### src/rtl/sp_link_master.sv
// Host-side master for the accelerator shift port: serializes 64-bit words into
// the data/weight SIPOs and deserializes PISO reads. Optional macro: SP_PARITY_EN.
//
// Ports: clk, reset (sync, active high); wr_valid/wr_ready/wr_data/wr_sel write
// handshake; rd_req, rd_valid/rd_data/rd_err read result; busy;
// pins sipo_en, sipo_en2, sp_din, sp_load, sp_load2, ps_load, ps_out.
module sp_link_master #(
  parameter int W           = 64,
  parameter int CAPTURE_LAT = 1
) (
  input  logic         clk,
  input  logic         reset,
  input  logic         wr_valid,
  output logic         wr_ready,
  input  logic [W-1:0] wr_data,
  input  logic         wr_sel,
  input  logic         rd_req,
  output logic         rd_valid,
  output logic [W-1:0] rd_data,
  output logic         rd_err,
  output logic         busy,
  output logic         sipo_en,
  output logic         sipo_en2,
  output logic         sp_din,
  output logic         sp_load,
  output logic         sp_load2,
  output logic         ps_load,
  input  logic         ps_out
);

`ifdef SP_PARITY_EN
  localparam int NB = W + 1;
`else
  localparam int NB = W;
`endif
  localparam int CMAX  = (NB > CAPTURE_LAT) ? NB : CAPTURE_LAT;
  localparam int CW    = $clog2(CMAX) + 1;
  localparam int WLAST = (CAPTURE_LAT > 1) ? CAPTURE_LAT - 2 : 0;

  typedef enum logic [2:0] {
    IDLE, SHIFT, COMMIT, RD_LOAD, RD_WAIT, RD_SHIFT, RD_DONE
  } state_t;

  state_t         state;
  logic [CW-1:0]  cnt;
  logic           sel_q;
  logic [NB-2:0]  tx_sh;
  logic [NB-2:0]  rx_sh;
  logic [NB-1:0]  tx_frame;
  logic [NB-1:0]  rx_next;

  assign wr_ready = (state == IDLE);
  assign busy     = (state != IDLE);

  // Frame on the wire: word bits LSB first, then the parity bit if enabled.
`ifdef SP_PARITY_EN
  assign tx_frame = {^wr_data, wr_data};
`else
  assign tx_frame = wr_data;
`endif

  assign rx_next = {ps_out, rx_sh};

`ifdef SP_PARITY_EN
  logic err_q;
  assign rd_err = err_q;
`else
  assign rd_err = 1'b0;
`endif

  always_ff @(posedge clk) begin
    if (reset) begin
      state    <= IDLE;
      cnt      <= '0;
      sel_q    <= 1'b0;
      tx_sh    <= '0;
      rx_sh    <= '0;
      sipo_en  <= 1'b0;
      sipo_en2 <= 1'b0;
      sp_din   <= 1'b0;
      sp_load  <= 1'b0;
      sp_load2 <= 1'b0;
      ps_load  <= 1'b0;
      rd_valid <= 1'b0;
      rd_data  <= '0;
`ifdef SP_PARITY_EN
      err_q    <= 1'b0;
`endif
    end else begin
      rd_valid <= 1'b0;
      unique case (state)
        IDLE: begin
          if (wr_valid) begin
            // Bit 0 goes out with the first enable; the rest queue in tx_sh.
            sel_q    <= wr_sel;
            sp_din   <= tx_frame[0];
            tx_sh    <= tx_frame[NB-1:1];
            sipo_en  <= ~wr_sel;
            sipo_en2 <= wr_sel;
            cnt      <= '0;
            state    <= SHIFT;
          end else if (rd_req) begin
            ps_load <= 1'b1;
            cnt     <= '0;
            state   <= RD_LOAD;
          end
        end
        SHIFT: begin
          if (cnt == CW'(NB - 1)) begin
            sipo_en  <= 1'b0;
            sipo_en2 <= 1'b0;
            sp_din   <= 1'b0;
            sp_load  <= ~sel_q;
            sp_load2 <= sel_q;
            state    <= COMMIT;
          end else begin
            cnt    <= cnt + 1'b1;
            sp_din <= tx_sh[0];
            tx_sh  <= tx_sh >> 1;
          end
        end
        COMMIT: begin
          sp_load  <= 1'b0;
          sp_load2 <= 1'b0;
          state    <= IDLE;
        end
        RD_LOAD: begin
          ps_load <= 1'b0;
          cnt     <= '0;
          state   <= (CAPTURE_LAT == 1) ? RD_SHIFT : RD_WAIT;
        end
        RD_WAIT: begin
          if (cnt == CW'(WLAST)) begin
            cnt   <= '0;
            state <= RD_SHIFT;
          end else begin
            cnt <= cnt + 1'b1;
          end
        end
        RD_SHIFT: begin
          rx_sh <= rx_next[NB-1:1];
          if (cnt == CW'(NB - 1)) begin
            rd_data  <= rx_next[W-1:0];
            rd_valid <= 1'b1;
`ifdef SP_PARITY_EN
            // Even parity: data XOR parity bit must be zero.
            err_q    <= ^rx_next;
`endif
            state    <= RD_DONE;
          end else begin
            cnt <= cnt + 1'b1;
          end
        end
        RD_DONE: state <= IDLE;
        default: state <= IDLE;
      endcase
    end
  end

endmodule

### config.mk
export PLATFORM = asap7
export DESIGN_NAME = sp_link_master
export DESIGN_NICKNAME = d
export VERILOG_FILES = /design/src/rtl/sp_link_master.sv
export SDC_FILE = /design/constraint.sdc
export NUM_CORES = 1
export LEC_CHECK = 0
export ABC_AREA = 1
export BUFFER_PORTS_ARGS = -buffer_cell BUFx2_ASAP7_75t_R
export CAP_MARGIN = 40
export CORE_MARGIN = 1
export CORE_UTILIZATION = 51
export CORNER = WC
export DETAILED_ROUTE_END_ITERATION = 7
export PLACE_DENSITY = 0.78
export SYNTH_ARGS = -nofsm -noshare
export SYNTH_HDL_FRONTEND = slang
export SYNTH_SLANG_ARGS = --single-unit
### constraint.sdc
# times in ps, capacitances in fF
create_clock -name clk -period 420 [get_ports clk]
set_input_delay 105 -clock clk [delete_from_list [all_inputs] [get_ports clk]]
set_output_delay 105 -clock clk [all_outputs]
set_load 0.5 [all_outputs]
# Yosys cells after proc, flatten, opt, wreduce, memory -nomap -nowiden
# Index checks and enable logic that the tools add are counted.
word_totals:
  input_bits: 70
  wordCells: 80
  reg_bits: 208
  output_inout_bits: 74
classes:
  reduce_logical: 18
  n_bitwise: 3
  n_eq_ne: 15
  n_addsub: 1
  mux: 30
op_table:
  columns: ["op", "count"]
  rows:
  - ["63-bit 2-to-1 mux", 2]
  - ["63-bit one-hot mux with 2 select lines", 1]
  - ["7-bit 2-to-1 mux", 4]
  - ["7-bit one-hot mux with 4 select lines", 1]
  - ["3-bit 2-to-1 mux", 5]
  - ["3-bit one-hot mux with 5 select lines", 1]
  - ["2-bit != test (second input constant)", 7]
  - ["1-bit one-hot mux with 2 select lines", 6]
  - ["3-bit AND reduction", 4]
  - ["1-bit 2-to-1 mux", 10]
  - ["2-bit AND reduction", 4]
  - ["7-bit by 1-bit adder with 7-bit output (second input constant)", 1]
  - ["7-bit by 6-bit == test with 1-bit output (second input constant)", 1]
  - ["7-bit logical NOT", 1]
  - ["3-bit by 2-bit == test with 1-bit output (second input constant)", 2]
  - ["3-bit == test (second input constant)", 2]
  - ["2-bit nonzero test", 3]
  - ["4-bit AND reduction", 1]
  - ["4-bit nonzero test", 1]
  - ["2-bit OR reduction", 2]
  - ["3-bit by 1-bit == test with 1-bit output (second input constant)", 1]
  - ["3-bit logical NOT", 1]
  - ["3-bit by 2-bit != test with 1-bit output (second input constant)", 1]
  - ["1-bit NOT", 3]
  - ["other kinds (2)", 2]

# Logic depth before layout (Yosys ltp)
# Gate-level depths: netlist of run 1.
depth:
  word_depth: 4
  depth_mapped: 9
  depth_no_buf: 8

# Least setup slack after synthesis of run 1
# Ideal clock, no wire load.
synth_path:
  path_type: "reg-to-reg"
  from: "register state[1]"
  to: "register tx_sh[10]"
  setup_slack_ps: 7.8
  setup_ps: 29.9
  t_arrival_ps: 382.4
  t_required_ps: 390.1
  synth_period_minus_slack_ps: 412.2
  stages_incl_launch_ff: 10
  path_buffers: 2
  cell_sequence: "DFFHQNx1 INVx2 NOR2x2 NAND2x1 INVx1 NAND2x1 BUFx3 BUFx3 NAND3x1 AOI21x1"
synth_via:
  elab_chain_cells: 3
  elab_cells_between_ends: 7
  cone_classes: "3 x eq/ne; 1 x mux; 3 x reduce/logical"
synth_rtl:
  columns: ["item", "line_no", "source"]
  rows:
  - ["start, declared", "44", "state_t state;"]
  - ["start signal, assigned", "130", "state <= (CAPTURE_LAT == 1) ? RD_SHIFT : RD_WAIT;"]
  - ["3-bit by 1-bit == test with 1-bit output or 3-bit logical NOT (tied branches)", "91", "unique case (state)"]
  - ["2-bit != test (no source line) or 2-bit nonzero test (tied branches)", null, null]
  - ["3-bit AND reduction (no source line)", null, null]
  - ["end signal, assigned", "97", "tx_sh <= tx_frame[NB-1:1];"]
  - ["end signal, assigned", "119", "tx_sh <= tx_sh >> 1;"]
  - ["end, declared", "47", "logic [NB-2:0] tx_sh;"]
# Parallel ways exist; a longest one is shown, timed or not.
# A chain may end at the register's enable or synchronous reset.

# Worst setup path after layout of run 1
layout_path:
  from: "register state[2]"
  to: "output busy"
layout_via:
  elab_chain_cells: 1
layout_rtl:
  columns: ["item", "line_no", "source"]
  rows:
  - ["3-bit nonzero test", "53", "assign busy = (state != IDLE);"]
  - ["end, declared", "21", "output logic busy,"]
# Every way passes these cells.

==> results of run 1 <==
final timing paths:
| check | start | end | slack [ps] | depth (start not counted) |
|---|---|---|---|---|
| max reg2reg | state[0] | rd_data[40] | 4 | 8 |
| max | state[2] | busy | -23 | 4 |
| min reg2reg | rd_data[46] | rd_data[46] | 78 | 1 |
| min | wr_sel | sel_q | 12 | 3 |
worst register-to-register path, stage delays in order (launching register included):
cell and delay, ps:
DFFHQNx1 95, BUFx2 50, INVx1 28, NAND2x2 32, OR3x1 41, BUFx6f 46
BUFx6f 51, OAI21x1 26, AOI21x1 23
placed cells by master (no fill, tap or decap):
master / instances
AND2x4: 1
NOR3x2: 1
NAND2x1: 18
OA21x2: 131
OR3x1: 4
BUFx12f: 13
BUFx4: 5
BUFx24: 1
BUFx8: 24
BUFx3: 10
AO22x1: 1
AOI21x1: 142
NAND3x2: 1
BUFx2: 173
OA211x2: 1
BUFx6f: 14
OAI21x1: 135
INVx4: 2
NOR2x2: 3
INVx6: 1
INVx5: 1
AND4x1: 1
AND3x1: 4
NAND3x1: 64
AND3x4: 1
NOR2x1: 82
TIELOx1: 1
NAND2x2: 4
XOR2x2: 4
AO21x1: 66
INVx1: 212
BUFx4f: 10
BUFx10: 10
INVx3: 2
DFFHQNx1: 208
INVx2: 4
AND2x2: 1
AOI22x1: 1
BUFx5: 2
state kept, by name (all words and copies together) (netlist names), 3 cells and up:
register / flops
rx_sh: 63
tx_sh: 63
cnt: 7
rd_data: 64
state: 3
per-layer routing:
metal | global-route usage [%] | wire length (um) | up-vias
M5 | 2.36 | 103 | 2
M2 | 21.4 | 1100 | 5392
M3 | 16.2 | 1240 | 463
M4 | 2.69 | 274 | 102
M7 | 0 | 0 | -
M1 | - | - | 4125
M6 | 0 | 0 | 0
kinds of logic (layout without fill, tap and decap cells):
kind of cell,Yosys count,in the layout
xor+xnor,4,4
buf+inv,314,484
compound gates,477,477
simple gates,185,185
flops,208,208
other cells,1,1
power by group through the flow:
stage / Combinational (uW) / Sequential [uW] / Clock [uW]
6_report: 445 / 560 / 412
5_1_grt: 466 / 562 / 434
4_1_cts: 414 / 560 / 417
3_5_place_dp: 399 / 577 / 0
3_3_place_gp: 395 / 577 / 0
2_1_floorplan: 355 / 575 / 0
area by class of cell:
type,instances,area share (%)
Tap cell,126,2.08
Timing Repair Buffer,217,11.7
Inverter,220,5.59
Clock buffer,45,3.95
Multi-Input combinational cell,666,42.2
Tie cell,1,0.0248
Sequential cell,208,34.4
Clock inverter,2,0.108
stage by stage:
step / worst slack (ps) / hold slack [ps]
global route: -38.3 / 2.16
floorplan: 7.76 / 75.4
detailed placement: -1.32 / 78.1
finish: -22.6 / 11.8
global placement: 1.29 / 77.5
CTS: -25.8 / 12.7
what timing repair did:
item / CTS / global route
setup buffers: 7 / 6
gates resized for setup: 18 / 47
endpoints found under the hold margin: 2 / 0
hold buffers: 2 / 0
setup endpoints to repair: 25 / 183
pin swaps: 2 / 2
gates cloned: 0 / 3
==> flow_summary.json, run 1 <==
{
  "dp_hpwl_um": 1870,
  "path_buf_inv": 3,
  "wl_um": 2720,
  "period_share_pct": 105,
  "grt_overflow": 0,
  "die_w_um": 19.3,
  "worst-path-max-fanout": 3,
  "die_h_um": 19.3,
  "drive_gt1_share_pct": 30.9,
  "cts_root_buffer": "BUFx4",
  "ys_top_cells_by_count": "INVx1, DFFHQNx1, AOI21x1",
  "worst_ep_required_time_ps": 315,
  "fmax_mhz": 2260,
  "drv_slew": 0,
  "io_buffers": 142,
  "cts_tree": "done",
  "synthDistinctLibCells": 30,
  "drcViolationCount": 0,
  "clock_sinks": 208,
  "clk_pin_slew_ps": 25,
  "p_int_uw": 961,
  "vias": 10100,
  "synth-xor-area-share_pct": 0.422,
  "fin_nets": 1410,
  "synth_nets": 1259,
  "synth_top_area_share_pct": 39.9,
  "wire_per_inst_um": 1.83,
  "synthAdderAreaFrac_pct": 0,
  "synth-simple-area-share_pct": 14.2,
  "antenna_cells": 0,
  "synth_top_cell_by_area": "DFFHQNx1",
  "design_area_um2": 176,
  "arrival_ps": 338,
  "ff_latch_area_um2": 60.7,
  "synth_async_sr_flop_share_pct": 0,
  "clkPwrFrac_pct": 29.0,
  "finalPower_uw": 1420,
  "post-route-min-period_ps": 443,
  "gp_congestion": 0.544,
  "hp-class": "primary input to register",
  "clock_path_buffers": 3,
  "die_area_um2": 371,
  "place_area_um2": 165,
  "crit_chain": "BUFx3 > BUFx4f > NAND2x2 > BUFx3",
  "power_density_nw_per_um2": 8040,
  "start_util_pct": 51.9,
  "cp-end-kind": "output pin",
  "synthMostInstantiatedCell": "INVx1",
  "num_io_pins": 144,
  "synth_ff_type": "DFFHQNx1",
  "firstDrtPassIters": 4,
  "outcome": "finished with violations",
  "clock_skew_ps": 14.8,
  "p_sw_uw": 454,
  "grt_max_degree": 46,
  "critPathKind": "register to output pin",
  "rsz0062_at_grt": "true",
  "seq_area_frac_synth_pct": 39.9,
  "violations": "negative setup slack",
  "fin_cells": 1485,
  "vdd_ir_drop_max_mv": 3.82,
  "synth_comb_area_leader": "compound AO/OA/AOI/OAI gates",
  "p_comb_share_pct": 31.4,
  "worstSetupStartpointType": "register",
  "initialDrtViolationCount": 295,
  "grt_pass1_vias": 9459,
  "viasPerCell": 6.79,
  "clkLatencyLatePin_ps": 145,
  "final_util_pct": 60.2,
  "cpMostUsedCell": "BUFx3",
  "fill_cells": 1450,
  "grt_pass1_wl_um": 4360,
  "multi_input_area_um2": 74.3,
  "fin_setup_tns_ps": -41.0,
  "area_delta_synth_final_pct": 15.9,
  "power.share.switching_pct": 32.0,
  "relSlewSlack_pct": 35.6,
  "core_um2": 293,
  "crit_family": "buffers and inverters",
  "cts_buffers": 26,
  "netlist_area_um2": 152,
  "finalWorstSetupSlack_ps": -22.6,
  "hold_violations": 0,
  "yosysWarnings": 1,
  "dp.cells": 1420,
  "worst-slew-pin-transition_ps": 206,
  "worst_path_max_delay_cell": "DFFHQNx1",
  "leakagePower_uw": 2.27,
  "ys_ff_latch": 208,
  "setup_violations": 2,
  "synth.area.top_cells": "DFFHQNx1, AOI21x1, OAI21x1, OA21x2, NAND3x1",
  "power_frac_seq_pct": 39.5,
  "critical-path-max-stage-delay_ps": 81,
  "grt_use_total_pct": 8.67,
  "avgSynthCellArea_um2": 0.128,
  "synth_compound_area_share_pct": 34.1,
  "num_rows": 63,
  "drtAntennaViolNets": 0,
  "ctsHtreeMaxLevel": 1,
  "max_cap_viol_count": 0,
  "syn_inst": 1189
}
Power figures use the tool's default switching activity.
==> run 2: changes to the inputs <==
==> constraint.sdc (replaced) <==
# times in ps, capacitances in fF
create_clock -name clk -period 420 [get_ports clk]
set_input_delay 105 -clock clk [delete_from_list [all_inputs] [get_ports clk]]
set_output_delay 105 -clock clk [all_outputs]
set_load 5 [all_outputs]
==> run 2 against run 1 <==
Compared with the run above:
- the flow still finishes with violations (negative setup slack)
- critical endpoint unchanged
- fmax is 1.4% lower
- sequential cell count unchanged
- combinational power rose by 2%
- global-route usage barely moved
- clock skew is 1.3 ps lower
==> flow_summary.json, run 2 (same netlist as run 1, synthesis figures left out) <==
{
  "drtAntennaViolNets": 0,
  "clock_sinks": 208,
  "r2r_cells": 8,
  "final_util_pct": 61.2,
  "hp-class": "primary input to register",
  "hold_slack_ps": 8.80,
  "p_sw_uw": 462,
  "power_frac_seq_pct": 39.2,
  "grt_overflow": 0,
  "power_density_nw_per_um2": 7960,
  "firstDrtPassIters": 6,
  "setup_violations": 5,
  "dp.cells": 1420,
  "antenna_cells": 0,
  "p_comb_share_pct": 31.9,
  "design_area_um2": 179,
  "area_delta_synth_final_pct": 17.9,
  "grt_max_degree": 46,
  "core_um2": 293,
  "crit_chain": "BUFx3 > AND2x4 > NAND2x2 > BUFx6f",
  "whs_endpoint": "sel_q",
  "gp_congestion": 0.544,
  "drive_gt1_share_pct": 32.8,
  "cts_buffers": 26,
  "die_h_um": 19.3,
  "clkPwrFrac_pct": 28.9,
  "fin_cells": 1524,
  "clkLatencyLatePin_ps": 145,
  "drcViolationCount": 0,
  "worstReg2RegEnd": "rd_data[40]",
  "worst-slew-pin-transition_ps": 202,
  "p_int_uw": 963,
  "dr.max_layer_used": "M7",
  "ctsHtreeMaxLevel": 1,
  "viasPerCell": 6.72,
  "io_buffers": 142,
  "grt_pass1_vias": 9486,
  "wl_m2_um": 1090,
  "dp_hpwl_um": 1870,
  "clock_skew_ps": 13.5,
  "wl_m3_um": 1280,
  "critPathKind": "register to output pin",
  "cts_tree": "done",
  "vdd_ir_drop_max_mv": 3.84,
  "r2r_start": "state[0]",
  "layout_commonest_cell": "INVx1",
  "cp-end-kind": "output pin",
  "finalWorstSetupSlack_ps": -28.8,
  "violations": "negative setup slack",
  "grt_use_total_pct": 8.69,
  "top_regs": "rd_data x64, rx_sh x63, tx_sh x63",
  "final_cell_mix": "INVx1, DFFHQNx1, BUFx2",
  "min_from": "wr_sel",
  "vias": 10200,
  "max_cap_viol_count": 0,
  "fin_nets": 1449,
  "arrival_ps": 344,
  "drv_slew": 0,
  "die_area_um2": 371,
  "period_share_pct": 107,
  "power.share.switching_pct": 32.4,
  "leakagePower_uw": 2.34,
  "worstSetupStartpointType": "register",
  "post-route-min-period_ps": 449,
  "critical-path-max-stage-delay_ps": 82,
  "place_area_um2": 165,
  "die_w_um": 19.3,
  "worst_path_max_delay_cell": "DFFHQNx1",
  "largest_reg_flops": 64,
  "num_io_pins": 144,
  "wl_um": 2770,
  "wire_per_inst_um": 1.81,
  "holdPathStages": 3,
  "clock_path_buffers": 3,
  "rsz0062_at_grt": "true",
  "grt_pass1_wl_um": 4370,
  "num_rows": 63,
  "route.m4.wl_um": 287,
  "worst_ep_required_time_ps": 315,
  "cts_root_buffer": "BUFx4",
  "worst-path-max-fanout": 3,
  "fmax_mhz": 2230,
  "r2r_setup_slack_ps": -2,
  "regMostFlops": "rd_data",
  "start_util_pct": 51.9,
  "initialDrtViolationCount": 264,
  "clk_pin_slew_ps": 25,
  "outcome": "finished with violations",
  "relSlewSlack_pct": 36.9,
  "fin_setup_tns_ps": -58.8,
  "hold_violations": 0
}
## run 2: cell types whose count changed in the layout (fill, tap and decap cells not counted)
| cell | previous run | this run |
|---|---|---|
| BUFx6f | 14 | 16 |
| INVx1 | 212 | 213 |
| BUFx10 | 10 | 12 |
| BUFx2 | 173 | 199 |
| BUFx4f | 10 | 9 |
| INVx2 | 4 | 3 |
| BUFx12f | 13 | 12 |
| BUFx3 | 10 | 22 |
| BUFx8 | 24 | 23 |
## run 2: power groups by stage
stage	Sequential, uW	Clock (uW)	Combinational [uW]
2_1_floorplan	575	0	363
3_3_place_gp	577	0	402
3_5_place_dp	577	0	406
4_1_cts	560	417	424
5_1_grt	562	434	477
6_report	560	413	455
## run 2: area by class of cell
| cell class | instances | area, um^2 |
|---|---|---|
| tie | 1 | 0.0437 |
| multi-input combinational | 666 | 74.3 |
| sequential | 208 | 60.7 |
| clock inverter | 2 | 0.190 |
| tap | 126 | 3.67 |
| timing repair buffer | 256 | 23.7 |
| clock buffer | 45 | 6.95 |
| fill | 1431 | 114 |
| inverter | 220 | 9.84 |
## run 2: worst max path at each step
| stage | endpoint | from | slack [ps] |
|---|---|---|---|
| after floorplan | tx_sh[22] | state[0] | 6 |
| after global placement | rd_data[48] | cnt[6] | 1 |
| after detailed placement | tx_sh[4] | state[0] | -1 |
| after CTS | busy | state[1] | -32 |
| after global routing | busy | state[1] | -46 |
| final | busy | state[1] | -29 |
## run 2: repair_timing
action / 4_1_cts / 5_1_grt
hold buffers: 2 / 0
setup endpoints to repair: 25 / 232
gates resized for setup: 22 / 57
setup buffers: 8 / 44
gates cloned: 0 / 3
pin swaps: 3 / 4
hold endpoints to repair: 2 / 0
## run 2: per-layer routing
layer / GRT usage [%] / vias up
M7: 0 / -
M6: 0 / 2
M5: 2.30 / 4
M4: 2.78 / 101
M3: 16.2 / 468
M2: 21.4 / 5456
M1: - / 4203
## run 2: per-stage QoR
stage               power, uW  setup WS [ps]
CTS                      1400          -32.4
global route             1470          -46.0
global placement          980           1.29
floorplan                 938           5.82
detailed placement        984          -1.32
finish                   1430          -28.8
## run 2: worst max-delay path: cells and delay by family (launching register included)
family                 cells  cell delay, ps
DFF                        1              82
buffers and inverters      2              69
and+or+nand+nor            2              50
==> run 3: changes to the inputs <==
BUFFER_PORTS_ARGS = -buffer_cell BUFx4_ASAP7_75t_R   (was -buffer_cell BUFx2_ASAP7_75t_R)
CORE_UTILIZATION = 53   (was 51)
PLACE_DENSITY = 0.8   (was 0.78)
==> run 3 against run 2 <==
Compared with the run above:
- the run still ends with negative setup slack unresolved
- register-to-register slack got worse by 17 ps
- die area fell by 3.4%
- cell count rose by 0.72%
- design area rose by 3.8%
- core utilization rose by 4.6 points
- via count rose by 2.5%
- routed wire length rose by 4.1%
- largest power group unchanged
==> flow_summary.json, run 3 (same netlist as run 1, synthesis figures left out) <==
{
  "outcome": "finished with violations",
  "violations": "negative setup slack",
  "critPathKind": "register to output pin",
  "arrival_ps": 346,
  "setup_violations": 43,
  "ctsHtreeMaxLevel": 1,
  "start_util_pct": 53.8,
  "final_cell_mix": "INVx1, DFFHQNx1, AOI21x1, BUFx4, OAI21x1",
  "wl_m3_um": 1390,
  "largest_reg_flops": 64,
  "drcViolationCount": 0,
  "ff_latch_area_um2": 60.7,
  "top_regs": "rd_data x64, rx_sh x63, tx_sh x63",
  "worst-slew-pin-transition_ps": 242,
  "worst-path-max-fanout": 2,
  "wl_m2_um": 1110,
  "post-route-min-period_ps": 451,
  "wire_per_inst_um": 1.88,
  "drv_slew": 0,
  "relSlewSlack_pct": 24.4,
  "wl_um": 2880,
  "core_um2": 283,
  "hold_violations": 0,
  "area_delta_synth_final_pct": 22.4,
  "worstSetupStartpointType": "register",
  "antenna_cells": 0,
  "finalWorstSetupSlack_ps": -30.7,
  "num_io_pins": 144,
  "dp_hpwl_um": 1910,
  "regMostFlops": "rd_data",
  "grt_overflow": 0,
  "clock_sinks": 208,
  "multi_input_area_um2": 74.5,
  "layout_commonest_cell": "INVx1",
  "worst_ep_required_time_ps": 315,
  "io_buffers": 142,
  "die_w_um": 18.9,
  "fill_cells": 1339,
  "grt_use_total_pct": 8.92,
  "hp-class": "primary input to register",
  "gp_congestion": 0.546,
  "drtAntennaViolNets": 0,
  "max_cap_viol_count": 0,
  "vias": 10500,
  "fin_nets": 1470,
  "rsz0062_at_grt": "true",
  "clk_pin_slew_ps": 23,
  "fmax_mhz": 2220,
  "cts_tree": "done",
  "fin_setup_tns_ps": -405,
  "power_density_nw_per_um2": 7870,
  "die_h_um": 18.9,
  "vdd_ir_drop_max_mv": 2.92,
  "firstDrtPassIters": 4,
  "grt_pass1_vias": 9501,
  "drive_gt1_share_pct": 33.7,
  "route.m4.wl_um": 274,
  "grt_pass1_wl_um": 4420,
  "dp.cells": 1439,
  "clock_skew_ps": 12.4,
  "cts_root_buffer": "BUFx4",
  "dr.max_layer_used": "M5",
  "num_rows": 62,
  "period_share_pct": 107,
  "grt_max_degree": 48,
  "clkLatencyLatePin_ps": 143,
  "cts_buffers": 26,
  "leakagePower_uw": 2.58,
  "viasPerCell": 6.83,
  "initialDrtViolationCount": 188,
  "clock_path_buffers": 3,
  "cp-end-kind": "output pin",
  "fin_cells": 1535,
  "die_area_um2": 359
}
## run 3: cell count changes in the layout (fill, tap and decap cells not counted), sizes merged
cell	delta
BUF	+13
## run 3: repair_timing
| item | CTS | global route |
|---|---|---|
| setup buffers | 9 | 38 |
| pin swaps | 3 | 10 |
| cloned | 0 | 11 |
| gates resized for setup | 26 | 71 |
| setup endpoints to repair | 7 | 197 |
| hold endpoints to repair | 0 | 1 |
| hold buffers | 0 | 1 |
## run 3: layout make-up
| type | count | share of cell area (%) |
|---|---|---|
| flip-flops and latches | 208 | 32.6 |
| well taps | 124 | 1.94 |
| repair buffers | 276 | 16.9 |
| repair inverters | 1 | 0.0470 |
| clock inverters | 1 | 0.0391 |
| multi-input cells | 666 | 40.0 |
| clock buffers | 38 | 3.18 |
| inverters | 220 | 5.30 |
| tie cells | 1 | 0.0235 |
## run 3: critical path, stage by stage (launching register included)
cell and delay [ps]:
DFFHQNx1 86, BUFx3 37, AND2x4 29, NAND2x2 18, BUFx6f 31
## run 3: metal layers
metal	up-vias	global-route usage, %
M5	0	2.13
M1	4238	-
M2	5662	21.5
M6	0	0
M4	94	2.55
M3	496	17.4
M7	-	0
## run 3: report_power, final
| group | total [uW] | switching (uW) | internal [uW] |
|---|---|---|---|
| Sequential | 561 | 26.1 | 534 |
| Clock | 366 | 159 | 208 |
| Combinational | 538 | 290 | 246 |
## run 3: final timing paths
kind,startpoint,endpoint,slack [ps],depth (start not counted)
setup / recovery,state[0],busy,-31,4
hold / removal,wr_data[63],tx_sh[62],17,3
setup reg to reg,state[0],tx_sh[59],-19,10
hold reg to reg,rd_data[14],rd_data[14],78,1
## run 3: through the flow
step / util (%) / hold slack [ps] / total power (uW) / cell area, um^2 / setup WS (ps)
after floorplan: - / 75.4 / 938 / 152 / 5.82
after global routing: 65.8 / 8.00 / 1510 / 186 / -47.9
after detailed placement: 60.4 / 78.0 / 1010 / 171 / 12.8
after CTS: 63.2 / 6.58 / 1390 / 179 / -35.5
final: 65.8 / 16.5 / 1470 / 186 / -30.7
after global placement: 60.4 / 77.6 / 1000 / 171 / 18.0
